--- src/rtl/vga_timing_gen.sv ---
// VGA raster timing: pixel-rate divider, h/v counters, zero-skew registered sync/bright decodes,
// pixel and frame strobes, and a free-running frame counter.
module vga_timing_gen #(
   parameter int DIV     = 4,
   parameter int H_TOTAL = 800,
   parameter int H_SYNC  = 96,
   parameter int H_START = 144,
   parameter int H_END   = 784,
   parameter int V_TOTAL = 525,
   parameter int V_SYNC  = 2,
   parameter int V_START = 35,
   parameter int V_END   = 515
) (
   input  logic       clk,
   input  logic       rst,
   output logic [9:0] hCount,
   output logic [9:0] vCount,
   output logic       hSync,
   output logic       vSync,
   output logic       bright,
   output logic       pix_tick,
   output logic       frame_start,
   output logic [7:0] frame_cnt
);
   localparam int DW = (DIV > 1) ? $clog2(DIV) : 1;
   localparam logic [DW-1:0] DIV_LAST = DW'(DIV - 1);
   localparam logic [9:0] H_LAST = 10'(H_TOTAL - 1);
   localparam logic [9:0] V_LAST = 10'(V_TOTAL - 1);
   localparam logic [9:0] HS  = 10'(H_SYNC);
   localparam logic [9:0] HST = 10'(H_START);
   localparam logic [9:0] HEN = 10'(H_END);
   localparam logic [9:0] VS  = 10'(V_SYNC);
   localparam logic [9:0] VST = 10'(V_START);
   localparam logic [9:0] VEN = 10'(V_END);

   logic [DW-1:0] div;
   logic          advance, h_wrap, v_wrap;
   logic [9:0]    h_nxt, v_nxt;

   assign advance = (div == DIV_LAST);
   assign h_wrap  = (hCount == H_LAST);
   assign v_wrap  = (vCount == V_LAST);

   always_comb begin
      h_nxt = h_wrap ? 10'd0 : hCount + 10'd1;
      v_nxt = vCount;
      if (h_wrap) v_nxt = v_wrap ? 10'd0 : vCount + 10'd1;
   end

   // Decodes are taken from the next-state counters so they land on the same edge as the counts.
   always_ff @(posedge clk or negedge rst) begin
      if (!rst) begin
         div         <= '0;
         hCount      <= '0;
         vCount      <= '0;
         hSync       <= 1'b0;
         vSync       <= 1'b0;
         bright      <= 1'b0;
         pix_tick    <= 1'b0;
         frame_start <= 1'b0;
         frame_cnt   <= '0;
      end else begin
         div         <= advance ? '0 : div + DW'(1);
         pix_tick    <= advance;
         frame_start <= advance && h_wrap && v_wrap;
         if (advance) begin
            hCount <= h_nxt;
            vCount <= v_nxt;
            hSync  <= (h_nxt >= HS);
            vSync  <= (v_nxt >= VS);
            bright <= (h_nxt >= HST) && (h_nxt < HEN) && (v_nxt >= VST) && (v_nxt < VEN);
            if (h_wrap && v_wrap) frame_cnt <= frame_cnt + 8'd1;
         end
      end
   end
endmodule

--- config.mk ---
export PLATFORM = asap7
export DESIGN_NAME = vga_timing_gen
export DESIGN_NICKNAME = d
export VERILOG_FILES = /design/src/rtl/vga_timing_gen.sv
export SDC_FILE = /design/constraint.sdc
export NUM_CORES = 1
export LEC_CHECK = 0
export BUFFER_PORTS_ARGS = -buffer_cell BUFx2_ASAP7_75t_R
export CAP_MARGIN = 20
export CORE_MARGIN = 0.5
export CORE_UTILIZATION = 40
export CORNER = TC
export CTS_CLUSTER_SIZE = 14
export DETAILED_ROUTE_END_ITERATION = 12
export GPL_TIMING_DRIVEN = 0
export HOLD_SLACK_MARGIN = 15.0
export PLACE_DENSITY_LB_ADDON = 0.25
export SLEW_MARGIN = 15
export SYNTH_ARGS = -nofsm -noshare
export SYNTH_HDL_FRONTEND = slang
export SYNTH_SLANG_ARGS = --single-unit
--- constraint.sdc ---
# times in ps, capacitances in fF
create_clock -name clk -period 538 [get_ports clk]
set_clock_uncertainty 10 [all_clocks]
set_input_delay 107.6 -clock clk [delete_from_list [all_inputs] [get_ports clk]]
set_output_delay 107.6 -clock clk [all_outputs]
set_load 0.5 [all_outputs]
# [After elaboration in Yosys (flattened, before gate mapping)]
# Cells that the tools add are included.
# Widths: inputs -> output; s select.
[classes] n_eq_ne=3 reduce_logical=7 mux=4 order_cmp=6 add_sub_neg=4
[op_table] operator="$mux 10" count=3
[op_table] operator="$add 10x1->10 const B" count=2
[op_table] operator="$eq 10x10->1 const B" count=2
[op_table] operator="$lt 10x10->1 const B" count=2
[op_table] operator="$ge 10x2->1 const B" count=1
[op_table] operator="$ge 10x6->1 const B" count=1
[op_table] operator="$ge 10x7->1 const B" count=1
[op_table] operator="$ge 10x8->1 const B" count=1
[op_table] operator="$add 8x1->8 const B" count=1
[op_table] operator="$logic_and 1x1->1" count=6
[op_table] operator="$add 2x1->2 const B" count=1
[op_table] operator="$eq 2x2->1 const B" count=1
[op_table] operator="$mux 2" count=1
[op_table] operator="$reduce_and 2->1" count=1
[totals] elab_cells=33 input_bits=2 out_inout_bits=33 ff_bits=35

# [Longest topological paths before layout]
# Gate-level depths: netlist (run 1).
[logic_depth] ltp_word=6 ltp_mapped=9 mapped_depth_nobuf=7

# [Worst setup path before layout (run 1)]
# OpenSTA, ideal clock, no wires.
[synth_timing] kind="flip-flop to flip-flop" from="register hCount[4]" to="register frame_cnt[7]" path_stages_with_launch=9 arrival_ps=376.4 n_path_buf=1 setup_ps=23.9 required_ps=504.1 path_slack_ps=127.7 synth_period_minus_slack_ps=410.3 path_cell_list="DFFASRHQNx1 -> OR5x1 -> BUFx3 -> OR4x1 -> OR4x1 -> OR5x1 -> OR2x2 -> OR3x1 -> XNOR2x1"
[synth_between] elab_chain_cells=3
[synth_rtl] item="from (decl)" line_no="16" text="output logic [9:0] hCount,"
[synth_rtl] item="from (signal assigned)" line_no="67" text="hCount <= h_nxt;"
[synth_rtl] item="$eq 10x10->1" line_no="41" text="assign h_wrap = (hCount == H_LAST);"
[synth_rtl] item="$logic_and 1x1->1" line_no="72" text="if (h_wrap && v_wrap) frame_cnt <= frame_cnt + 8'd1;"
[synth_rtl] item="$reduce_and 2->1 (no source line)"
[synth_rtl] item="to (signal assigned)" line_no="72"
[synth_rtl] item="to (decl)" line_no="23" text="output logic [7:0] frame_cnt"
# Every way passes these cells.
# A chain may end at the register's enable or synchronous reset.

# [Final worst setup path (run 1)]
# Same ends and word-level chain as after synthesis.

==> results of run 1 <==
kinds of logic after synthesis:
family | count (synthesis) | synth area share [%]
buffers and inverters | 41 | 6.680
and+or+nand+nor | 78 | 24.69
DFF | 35 | 44.05
xor gates and xnor gates | 22 | 11.76
other | 1 | 0.1452
AOI/OAI and AO/OA | 35 | 12.68
state kept, by name, indices dropped and copies added (netlist names):
register / flops
bright: 1
div: 2
frame_cnt: 8
frame_start: 1
hCount: 10
hSync: 1
pix_tick: 1
vCount: 10
vSync: 1
per-layer routing:
layer,vias to the layer above,global-route usage [%]
M1,827,-
M2,1151,17.92
M3,97,14.81
M4,25,2.166
M5,0,2.438
M6,0,0
M7,-,0
cells in the final DEF (no fill, tap or decap), drive strengths merged, types with 4 or more instances in the layout:
cell type	Yosys	routed
NOR2	11	11
AO21	8	8
OR5	7	7
OR2	9	9
INV	34	35
TIEHI	1	35
NAND2	7	7
OAI21	10	10
XNOR2	21	21
OR4	10	10
OA21	8	8
AND3	4	4
BUF	7	48
AND2	7	7
DFFASRHQN	35	35
OR3	16	16
final timing paths:
path	endpoint	slack (ps)	cells after the start
max in group asynchronous	hCount[5]$_DFFE_PN0P_	417	1
setup reg to reg	frame_cnt[7]$_DFFE_PN0P_	100	8
setup / recovery	frame_cnt[7]$_DFFE_PN0P_	100	8
hold reg to reg	div[0]$_DFF_PN0_	44	0
hold / removal	div[0]$_DFF_PN0_	44	0
min in group asynchronous	frame_cnt[5]$_DFFE_PN0P_	64	1
final cells by class:
type	instances	area, um2	area share (%)
multi-input combinational	135	14.80	40.41
sequential	35	13.27	36.23
timing repair buffer	34	2.479	6.768
tap	62	1.808	4.936
tie	35	1.531	4.180
inverter	34	1.487	4.061
clock buffer	7	0.6415	1.752
buffer	7	0.5249	1.433
clock inverter	1	0.08748	0.2389
power by group:
| part | total [mW] | internal, mW | leakage [nW] | switching [mW] |
|---|---|---|---|---|
| logic | 0.00336 | 0.000104 | 24.8 | 0.00323 |
| registers | 0.0432 | 0.0432 | 5.12 | 0 |
| clock network | 0.0469 | 0.0199 | 0.819 | 0.0270 |
| total | 0.0934 | 0.0632 | 30.8 | 0.0302 |
worst max-delay path, stage by stage, from the launching register on:
cell	delay (ps)
DFFASRHQNx1	90
OR5x1	54
BUFx3	26
OR4x1	48
OR4x1	53
OR5x1	57
OR2x2	32
OR3x1	37
XNOR2x1	14
synth_stat cells (all sizes together) (3+ instances only):
cell / instances / share of area, %
NOR2: 11 / 3.2
OR4: 10 / 3.4
AND3: 4 / 1.2
INV: 34 / 4.9
OR5: 7 / 2.7
OA21: 8 / 2.7
AND2: 7 / 2.0
XNOR2: 21 / 11
AO21: 8 / 2.3
OR3: 16 / 4.6
BUF: 7 / 1.7
DFFASRHQN: 35 / 44
OA211: 3 / 1.2
AND5: 3 / 1.2
NAND2: 7 / 2.0
OR2: 9 / 2.6
OAI21: 10 / 3.9
==> impl_results.rst, run 1 <==
.. list-table::
   :header-rows: 1

   * - Metric
     - Value
   * - Max transition margin
     - 51.39%
   * - Wire length per cell
     - approximately 1.5 um
   * - Chip height
     - 9.677 um
   * - Hold_buf cts
     - 0
   * - Port Buffers
     - 34
   * - CTS clk-pin slew, worst paths
     - approximately 35 ps
   * - Critical Path Fanout Max
     - 8
   * - Worst Setup End Kind
     - register
   * - Final critical delay including setup and external delays
     - between 400 and 500 ps
   * - Total standard cell area after synthesis
     - ~30 um2
   * - Vias in the first global route
     - approximately 2,000
   * - Final Hold Slack
     - about 44 ps
   * - Cell count after placement
     - roughly 340
   * - 1st-pass router iterations
     - 3
   * - I/O pin total
     - 35
   * - Setup repair after global routing missed its margin
     - no
   * - Post-route cell area
     - approximately 37 um2
   * - Max Cap Viol
     - 0
   * - Total chip power
     - 0.09340 mW
   * - H-Tree Level Count
     - 2
   * - Origin of the critical flop-to-flop path
     - hCount[4]$_DFFE_PN0P_
   * - Final estimated routing congestion in global placement
     - about 0.54
   * - Via density per instance
     - ~6.0
   * - Number of setup violations in the final report
     - 0
   * - Worst voltage drop across the vdd grid
     - approximately 0.76 mV
   * - Actual transition at the worst max-transition pin
     - between 150 and 200 ps
   * - Number of placement rows
     - 31
   * - Yosys reg bits
     - 35
   * - Static Leak
     - about 30 nW
   * - Total wirelength of the detailed-routed design
     - approximately 530 um
   * - Drt first-iter violations
     - 24
   * - Min-Delay Path Class
     - register to register
   * - Share of the cycle needed by the critical path after routing
     - between 80 and 90%
   * - Count of nets after finishing
     - between 200 and 300
   * - Result of the run
     - completed
   * - Setup slack at placement
     - between 100 and 150 ps
   * - Count of final max-slew check failures
     - 0
   * - Global-route wire length before repair
     - between 800 and 900 um
   * - Total die area
     - about 94 um2
   * - Final Non-Filler Cells
     - 350
   * - Initial core utilization
     - a little over two fifths
   * - Post-placement cell area
     - approximately 36 um2
   * - Worst Min Path Start
     - div[0]$_DFF_PN0_
   * - Critical path startpoint category
     - register
   * - Buffer cell driving the clock tree root
     - BUFx2
   * - Sequential cell area fraction in the yosys report
     - 44.05%
   * - Floorplan die width
     - 9.677 um
   * - Critical path arrival
     - roughly 460 ps
   * - Global router's overall resource usage
     - 7.621%
   * - Post-DP HPWL
     - 405 um
   * - Share of final-layout standard cells stronger than drive strength 1
     - approximately 34%
   * - Total grt overflow
     - 0
   * - PnR worst setup slack
     - 99.64 ps
   * - Origin of the worst setup path
     - hCount[4]$_DFFE_PN0P_
   * - Sinks on the clock net
     - 35
   * - Count of distinct cell types in the synthesized netlist
     - 27
   * - Routed length on M3
     - between 200 and 300 um
   * - Mapped Avg Cell Area
     - approximately 0.14 um2
   * - Detailed-route DRC error count
     - 0
   * - Achievable frequency
     - between 2 and 2.5 GHz
   * - Pin count of the biggest net entering global routing
     - 36
   * - Area inside the core boundary
     - 71.86 um2
   * - Ys async rst share
     - 100.0%
   * - Fillers
     - approximately 400
   * - Routed length on M2
     - 221 um
   * - Cell count after synthesis
     - around 210
   * - Count of buffers added by post-CTS timing repair for setup
     - 0
   * - Total length of routed M4 wires
     - between 30 and 40 um
   * - Main flop type after synthesis
     - DFFASRHQNx1
   * - Final-layout setup total negative slack
     - 0 ps
   * - Power per standard cell area
     - between 2000 and 3000 nW/um2
   * - Number of hold violations in the final report
     - 0
   * - Later-pin clock latency in the skew report
     - around 53 ps
   * - Buffers from clock root to sink, at most
     - 2
   * - Number of routed nets with antenna violations
     - 0
   * - Post-CTS Resized
     - 0
   * - Clock tree from TritonCTS
     - built
   * - Critical Setup Path Class
     - register to register
   * - Final Util
     - between 50% and 60%
   * - Top Metal Used
     - M5
   * - Via count of the routed design
     - ~2,100
   * - Required time of the critical path
     - about 560 ps
   * - Total CTS buffers
     - 5
   * - Total inserted antenna cells
     - 0
   * - Growth of design area from synthesis to finish
     - 21.59%
   * - Ys Warns
     - 1
No activity file was read; power rests on OpenSTA's default activity.
==> inputs of run 2 (changes only) <==
--- a/config.mk
+++ b/config.mk
@@ -5,6 +5,7 @@
 export SDC_FILE = /design/constraint.sdc
 export NUM_CORES = 1
 export LEC_CHECK = 0
+export ABC_AREA = 1
 export BUFFER_PORTS_ARGS = -buffer_cell BUFx2_ASAP7_75t_R
 export CAP_MARGIN = 20
 export CORE_MARGIN = 0.5
==> constraint.sdc (replaced) <==
# times in ps, capacitances in fF
create_clock -name clk -period 420 [get_ports clk]
set_clock_uncertainty 10 [all_clocks]
set_input_delay 84 -clock clk [delete_from_list [all_inputs] [get_ports clk]]
set_output_delay 84 -clock clk [all_outputs]
set_load 0.5 [all_outputs]
==> run 2 against run 1 <==
Synthesized area increased by 20%; power increased by 29%; largest cell class unchanged; sequential power increased by 28%; critical path depth increased by 5; hold slack improved by 0.93 ps; worst setup slack got worse by 19 ps; global-route usage decreased by 0.11 points.
==> impl_results.rst, run 2 <==
.. list-table::
   :header-rows: 1

   * - Metric
     - Value
   * - Critical Path Fanout Max
     - 5 (was 8)
   * - Critical path arrival
     - 364 ps (was 464 ps)
   * - M4 track utilization from global routing
     - 1.839% (was 2.166%)
   * - I/O pin total
     - 35 (unchanged)
   * - Growth of design area from synthesis to finish
     - 18.64% (was 21.59%)
   * - Via count of the routed design
     - 2,388 (was 2,100)
   * - Wire length per cell
     - 1.521 um (was 1.526 um)
   * - Min-Delay Path Class
     - primary input to asynchronous set/reset pin (was register to register)
   * - Setup slack at placement
     - 85.80 ps (was 103.3 ps)
   * - Most numerous cell in the Yosys netlist
     - NOR2x1 (was DFFASRHQNx1)
   * - Power per standard cell area
     - 2810 nW/um2 (was 2550 nW/um2)
   * - Drt first-iter violations
     - 36 (was 24)
   * - Count of buffers added by post-CTS timing repair for setup
     - 0 (unchanged)
   * - H-Tree Level Count
     - 2 (unchanged)
   * - Layer with the highest usage after global routing
     - M2 (unchanged)
   * - Main flop type after synthesis
     - DFFASRHQNx1 (unchanged)
   * - Most numerous cell types in the synthesized netlist
     - NOR2x1 (43), DFFASRHQNx1 (35), INVx1 (35) (was DFFASRHQNx1 (35), INVx1 (34), XNOR2x2 (20))
   * - Hold_buf cts
     - 0 (unchanged)
   * - Via density per instance
     - 5.782 (was 6.000)
   * - Final-layout setup total negative slack
     - 0 ps (unchanged)
   * - Routed length on M3
     - 303 um (was 255 um)
   * - Critical Setup Path Class
     - register to register (unchanged)
   * - Max transition margin
     - 50.99% (was 51.39%)
   * - Global router's overall resource usage
     - 7.510% (was 7.621%)
   * - Port Buffers
     - 34 (unchanged)
   * - Initial core utilization
     - 40.38% (was 41.91%)
   * - Worst voltage drop across the vdd grid
     - 1.615 mV (was 0.7584 mV)
   * - M2 Use GR
     - 18.13% (was 17.92%)
   * - Clock tree from TritonCTS
     - built (unchanged)
   * - Detailed-route DRC error count
     - 0 (unchanged)
   * - Cell at the slowest stage of the critical path
     - DFFASRHQNx1 (unchanged)
   * - Achievable frequency
     - 2.950 GHz (was 2.281 GHz)
   * - Total grt overflow
     - 0 (unchanged)
   * - Leading cell types in the layout, fill and taps excluded
     - BUFx2 (48), NOR2x1 (43), INVx1 (35), DFFASRHQNx1 (35), TIEHIx1 (35) (was BUFx2 (46), DFFASRHQNx1 (35), TIEHIx1 (35))
   * - Later-pin clock latency in the skew report
     - 53 ps (about the same)
   * - Routed length on M2
     - 268 um (was 221 um)
   * - Final Util
     - 47.90% (was 50.96%)
   * - Most repeated library cell on the critical path
     - NOR2x1
   * - Sinks on the clock net
     - 35 (unchanged)
   * - Largest stage delay, worst path
     - 87 ps (was 90 ps)
   * - Sequence of cells on the critical path
     - NAND2x1, NOR2x1, NAND2x1, NOR2x1, INVx2, NOR2x1, NOR2x1, NAND2x1, INVx1, NAND2x1, AOI21x1, NOR2x1, OAI21x1 (was OR5x1, BUFx3, OR4x1, OR4x1, OR5x1, OR2x2, OR3x1, XNOR2x1)
   * - Post-CTS Resized
     - 0 (unchanged)
   * - Total length of routed M4 wires
     - 37 um (was 39 um)
   * - Setup repair after global routing missed its margin
     - no (unchanged)
   * - CTS clk-pin slew, worst paths
     - 34 ps (was 35 ps)
   * - Final critical delay including setup and external delays
     - 338.9 ps (was 438.4 ps)
   * - Regs by FF count
     - hCount (10), vCount (10), frame_cnt (8) (unchanged)
   * - Count of distinct cell types in the synthesized netlist
     - 32 (was 27)
   * - Worst Setup End Kind
     - register (unchanged)
   * - Cell count after synthesis
     - 267 (was 212)
   * - Sequential cell area fraction in the yosys report
     - 36.80% (was 44.05%)
   * - Ys Warns
     - 1 (unchanged)
   * - Buffer cell driving the clock tree root
     - BUFx2 (unchanged)
   * - Actual transition at the worst max-transition pin
     - 156.8 ps (was 155.6 ps)
   * - Vias in the first global route
     - 2,283 (was 1,961)
   * - Area inside the core boundary
     - 89.30 um2 (was 71.86 um2)
   * - Yosys reg bits
     - 35 (unchanged)
   * - Floorplan die width
     - 10.49 um (was 9.677 um)
   * - Total die area
     - 110.1 um2 (was 93.64 um2)
   * - Pin count of the biggest net entering global routing
     - 36 (unchanged)
   * - Final Hold Slack
     - 45.03 ps (was 44.10 ps)
   * - Critical path startpoint category
     - register (unchanged)
   * - M3 usage
     - 14.71% (was 14.81%)
   * - Result of the run
     - completed (unchanged)
   * - Share of the cycle needed by the critical path after routing
     - 80.70% (was 81.48%)
   * - Final estimated routing congestion in global placement
     - 0.5217 (was 0.5360)
   * - Total CTS buffers
     - 5 (unchanged)
   * - Ys async rst share
     - 100.0% (unchanged)
   * - Max Cap Viol
     - 0 (unchanged)
   * - Fillers
     - 514 (was 411)
   * - Count of final max-slew check failures
     - 0 (unchanged)
   * - Total standard cell area after synthesis
     - 36.06 um2 (was 30.12 um2)
   * - Buffers from clock root to sink, at most
     - 2 (unchanged)
   * - Required time of the critical path
     - 445 ps (was 564 ps)
   * - Number of hold violations in the final report
     - 0 (unchanged)
   * - Number of routed nets with antenna violations
     - 0 (unchanged)
   * - Total inserted antenna cells
     - 0 (unchanged)
   * - Count of nets after finishing
     - 344 (was 289)
   * - Number of setup violations in the final report
     - 0 (unchanged)
   * - Share of final-layout standard cells stronger than drive strength 1
     - 31.20% (was 33.68%)
   * - Mapped Avg Cell Area
     - 0.1350 um2 (was 0.1421 um2)
   * - Static Leak
     - 36.51 nW (was 30.77 nW)
   * - Chip height
     - 10.49 um (was 9.677 um)
   * - Top cell type's share of synthesized area
     - 36.80% (was 44.05%)
   * - Global-route wire length before repair
     - 1.058 mm (was 880 um)
   * - Post-DP HPWL
     - 486.8 um (was 405 um)
   * - Leading cell type in the layout, fill and taps excluded
     - BUFx2 (unchanged)
   * - Total wirelength of the detailed-routed design
     - 628 um (was 534 um)
   * - Cell taking the most area after synthesis
     - DFFASRHQNx1 (unchanged)
   * - PnR worst setup slack
     - 81.07 ps (was 99.64 ps)
   * - 1st-pass router iterations
     - 2 (was 3)
   * - Number of placement rows
     - 35 (was 31)
   * - Synth area leaders
     - DFFASRHQNx1 (37%), NOR2x1 (10%), XOR2x2 (9.8%) (was DFFASRHQNx1 (44%), XNOR2x2 (11%), INVx1 (4.9%))
-- run 2: changes by cell type after synthesis, sizes merged, moves of 14 or more --
cell   delta
OR3      -14
NOR2     +35
XOR2     +22
XNOR2    -21
NAND2    +17
-- run 2: power by group --
group	internal, mW	switching (mW)	leakage, nW	total, mW
Clock	0.0267	0.0339	0.784	0.0606
Sequential	0.0553	0	5.12	0.0553
Combinational	0.000133	0.00418	30.6	0.00434
-- run 2: path summary, 6_finish.rpt --
kind	from	end	slack (ps)	cells after the start
min in group clk	div[0]$_DFF_PN0_	div[0]$_DFF_PN0_	47	0
min reg2reg	div[0]$_DFF_PN0_	div[0]$_DFF_PN0_	47	0
max reg2reg	hCount[6]$_DFFE_PN0P_	bright$_DFFE_PN0P_	81	13
max	hCount[6]$_DFFE_PN0P_	bright$_DFFE_PN0P_	81	13
min	rst	pix_tick$_DFF_PN0_	45	1
max in group asynchronous	rst	frame_cnt[6]$_DFFE_PN0P_	321	1
-- run 2: layout make-up --
cell class	instances	area, um2	area share (%)
multi-input cells	178	19.93	46.59
flip-flops and latches	35	13.27	31.02
repair buffers	34	2.479	5.794
inverters	44	2.070	4.840
well taps	70	2.041	4.772
tie cells	35	1.531	3.579
plain buffers	9	0.7436	1.738
clock buffers	8	0.7144	1.670
-- run 2: critical path, delay by kind of cell, from the launching register on --
family	cells	cell delay (ps)
compound gates	2	27
simple gates	9	165
flops	1	87
buf+inv	2	31
-- run 2: metal layers --
metal | share of wire [%] | vias to the layer above
M6 | 0 | 0
M1 | - | 946
M3 | 48 | 99
M2 | 43 | 1316
M4 | 5.9 | 27
M5 | 2.9 | 0
M7 | 0 | -
-- run 2: cell families (layout without fill, tap and decap cells) --
family | Yosys count | in the layout | share of synthesized area, %
simple gates | 107 | 107 | 30.81
buf+inv | 53 | 95 | 7.804
compound gates | 48 | 48 | 14.19
flops | 35 | 35 | 36.80
xor+xnor | 23 | 23 | 10.27
other cells | 1 | 35 | 0.1213
-- run 2: stage by stage --
stage                     cells  total power, mW  area, um2
after floorplan             301          0.05960      37.54
after global routing        413           0.1248      42.78
after CTS                   413           0.1212      42.78
final                       413           0.1202      42.78
after global placement      405          0.06164      42.06
after detailed placement    405          0.06169      42.06
==> inputs of run 3 (changes only) <==
==> constraint.sdc (replaced) <==
# times in ps, capacitances in fF
create_clock -name clk -period 310 [get_ports clk]
set_clock_uncertainty 10 [all_clocks]
set_input_delay 62 -clock clk [delete_from_list [all_inputs] [get_ports clk]]
set_output_delay 62 -clock clk [all_outputs]
set_load 0.5 [all_outputs]
==> run 3 against run 2 <==
The flow now finishes with violations (negative setup slack); flip-flop and latch count unchanged; critical path depth is 3 lower; final cell count rose by 5.6%; wire length increased by 4.1%; sequential power up 35%; hold slack got worse by 25 ps; worst setup slack got worse by 95 ps; first-iteration DRC count grew 28%; maximum frequency increased by 4.6%; non-clock buffer count rose by 23; via count increased by 2.4%; largest power group is now sequential cells.
==> impl_results.rst, run 3 (synthesis results as in run 2) <==
.. list-table::
   :header-rows: 1

   * - Metric
     - Value
   * - Final Non-Filler Cells
     - 436 (was 413)
   * - I/O pin total
     - 35 (unchanged)
   * - Number of placement rows
     - 35 (unchanged)
   * - Post-DP HPWL
     - 492.4 um (was 486.8 um)
   * - Power per standard cell area
     - 3364 nW/um2 (was 2810 nW/um2)
   * - Worst voltage drop across the vdd grid
     - 1.747 mV (was 1.615 mV)
   * - Number of routed nets with antenna violations
     - 0 (unchanged)
   * - Regs by FF count
     - hCount (10), vCount (10), frame_cnt (8) (unchanged)
   * - Detailed-route DRC error count
     - 0 (unchanged)
   * - Critical Path Fanout Max
     - 4 (was 5)
   * - Final Hold Slack
     - 20.24 ps (was 45.03 ps)
   * - Max Cap Viol
     - 0 (unchanged)
   * - Buffer cell driving the clock tree root
     - BUFx2 (unchanged)
   * - H-Tree Level Count
     - 2 (unchanged)
   * - Critical path startpoint category
     - register (unchanged)
   * - Leading cell types in the layout, fill and taps excluded
     - BUFx2 (46), NOR2x1 (41), INVx1 (35), DFFASRHQNx1 (35), TIEHIx1 (35) (was BUFx2 (48), NOR2x1 (43), INVx1 (35), DFFASRHQNx1 (35), TIEHIx1 (35))
   * - Via count of the routed design
     - 2,446 (was 2,388)
   * - Area inside the core boundary
     - 89.30 um2 (unchanged)
   * - Origin of the worst setup path
     - vCount[2]$_DFFE_PN0P_ (was hCount[6]$_DFFE_PN0P_)
   * - PnR worst setup slack
     - -14.12 ps (was 81.07 ps)
   * - 1st-pass router iterations
     - 3 (was 2)
   * - Buffers from clock root to sink, at most
     - 2 (unchanged)
   * - Critical Setup Path Class
     - register to register (unchanged)
   * - Min-Delay Path Class
     - primary input to asynchronous set/reset pin (unchanged)
   * - Total inserted antenna cells
     - 0 (unchanged)
   * - Floorplan die width
     - 10.49 um (unchanged)
   * - Later-pin clock latency in the skew report
     - 54 ps (was 53 ps)
   * - Achievable frequency
     - 3.085 GHz (was 2.950 GHz)
   * - Leading cell type in the layout, fill and taps excluded
     - BUFx2 (unchanged)
   * - Setup slack at placement
     - -25.21 ps (was 85.80 ps)
   * - Drt first-iter violations
     - 46 (was 36)
   * - Post-placement cell area
     - 42.24 um2 (was 42.06 um2)
   * - Cell count after placement
     - 405 (unchanged)
   * - Share of final-layout standard cells stronger than drive strength 1
     - 36.89% (was 31.20%)
   * - Clock tree from TritonCTS
     - built (unchanged)
   * - Result of the run
     - finished with violations (was completed)
   * - Number of hold violations in the final report
     - 0 (unchanged)
   * - Total CTS buffers
     - 5 (unchanged)
   * - Critical Path Sink
     - bright$_DFFE_PN0P_ (unchanged)
   * - Cell depth of the worst flop-to-flop path
     - 10 (was 13)
   * - Global-route wire length before repair
     - 1.093 mm (was 1.058 mm)
   * - End of the worst register-to-register path
     - bright$_DFFE_PN0P_ (unchanged)
   * - Share of the cycle needed by the critical path after routing
     - 104.6% (was 80.70%)
   * - Total length of routed M4 wires
     - 37 um (unchanged)
   * - Pin count of the biggest net entering global routing
     - 36 (unchanged)
   * - Required time of the critical path
     - 337 ps (was 445 ps)
   * - Critical path arrival
     - 351 ps (was 364 ps)
   * - Port Buffers
     - 34 (unchanged)
   * - Actual transition at the worst max-transition pin
     - 155.5 ps (was 156.8 ps)
   * - Wire length per cell
     - 1.500 um (was 1.521 um)
   * - Setup repair after global routing missed its margin
     - yes (was no)
   * - Failing checks
     - negative setup slack
   * - Growth of design area from synthesis to finish
     - 24.91% (was 18.64%)
   * - Count of nets after finishing
     - 367 (was 344)
   * - Static Leak
     - 41.69 nW (was 36.51 nW)
   * - Vias in the first global route
     - 2,343 (was 2,283)
   * - Count of final max-slew check failures
     - 0 (unchanged)
   * - Number of setup violations in the final report
     - 5 (was 0)
   * - Routed length on M3
     - 316 um (was 303 um)
   * - Global router's overall resource usage
     - 7.789% (was 7.510%)
   * - Via density per instance
     - 5.610 (was 5.782)
   * - Chip height
     - 10.49 um (unchanged)
   * - CTS clk-pin slew, worst paths
     - 37 ps (was 34 ps)
   * - Setup slack, reg-to-reg
     - -14 ps (was 81 ps)
   * - Post-route cell area
     - 45.04 um2 (was 42.78 um2)
   * - Initial core utilization
     - 40.38% (unchanged)
   * - Origin of the critical flop-to-flop path
     - vCount[2]$_DFFE_PN0P_ (was hCount[6]$_DFFE_PN0P_)
   * - Final-layout setup total negative slack
     - -39.97 ps (was 0 ps)
   * - Total wirelength of the detailed-routed design
     - 654 um (was 628 um)
   * - Worst Setup End Kind
     - register (unchanged)
   * - Final estimated routing congestion in global placement
     - 0.5239 (was 0.5217)
   * - Max transition margin
     - 51.42% (was 50.99%)
   * - Final critical delay including setup and external delays
     - 324.1 ps (was 338.9 ps)
   * - Sinks on the clock net
     - 35 (unchanged)
   * - Routed length on M2
     - 280 um (was 268 um)
   * - Total die area
     - 110.1 um2 (unchanged)
   * - Total grt overflow
     - 0 (unchanged)
==> run 3: what timing repair did <==
| action | in CTS | in global routing |
|---|---|---|
| hold buffers | 0 | 0 |
| resized for setup | 1 | 2 |
| pin swaps | 10 | 5 |
| setup buffers | 18 | 5 |
| endpoints found under the setup margin | 6 | 6 |
==> run 3: per-stage QoR <==
step	util (%)	total power, mW
final	50.43	0.1515
after detailed placement	47.30	0.08355
after floorplan	-	0.08074
after global placement	47.30	0.08354
after global routing	50.43	0.1575
after CTS	49.81	0.1531
==> run 3: how the worst min path moves through the flow <==
stage,to,slack (ps),from,cells past startpoint
after detailed placement,div[0]$_DFF_PN0_,46,div[0]$_DFF_PN0_,0
after global placement,div[0]$_DFF_PN0_,46,div[0]$_DFF_PN0_,0
after CTS,pix_tick$_DFF_PN0_,22,rst,1
after global routing,pix_tick$_DFF_PN0_,22,rst,1
after floorplan,bright$_DFFE_PN0P_,31,rst,0
final,pix_tick$_DFF_PN0_,20,rst,1
==> run 3: metal layers <==
layer	GRT usage, %	vias to the layer above	share of wire (%)
M4	2.317	25	5.7
M2	18.82	1346	43
M3	14.90	82	48
M6	0	0	0
M1	-	993	-
M7	0	-	0
M5	2.175	0	2.9
==> run 3: critical path: stages (launching register included) <==
cell	delay, ps
DFFASRHQNx1	83
INVx1	29
NAND2x1	31
NOR2x1	20
XOR2x2	36
OAI21x1	13
NOR2x1	28
NAND2x1	15
AOI21x1	14
NOR2x1	14
OAI21x1	13
==> run 3: report_power, final <==
group | switching [mW] | total, mW | internal [mW]
Clock | 0.0501 | 0.0709 | 0.0207
Combinational | 0.00563 | 0.00585 | 0.000181
Sequential | 0 | 0.0748 | 0.0748
==> run 3: area by class of cell <==
| class | count | area (um2) |
|---|---|---|
| fill | 501 | 44.26 |
| multi-input combinational | 178 | 20.24 |
| sequential | 35 | 13.27 |
| timing repair buffer | 57 | 4.549 |
| inverter | 44 | 2.070 |
| tap | 70 | 2.041 |
| tie | 35 | 1.531 |
| buffer | 9 | 0.7436 |
| clock buffer | 5 | 0.3645 |
| clock inverter | 3 | 0.2333 |
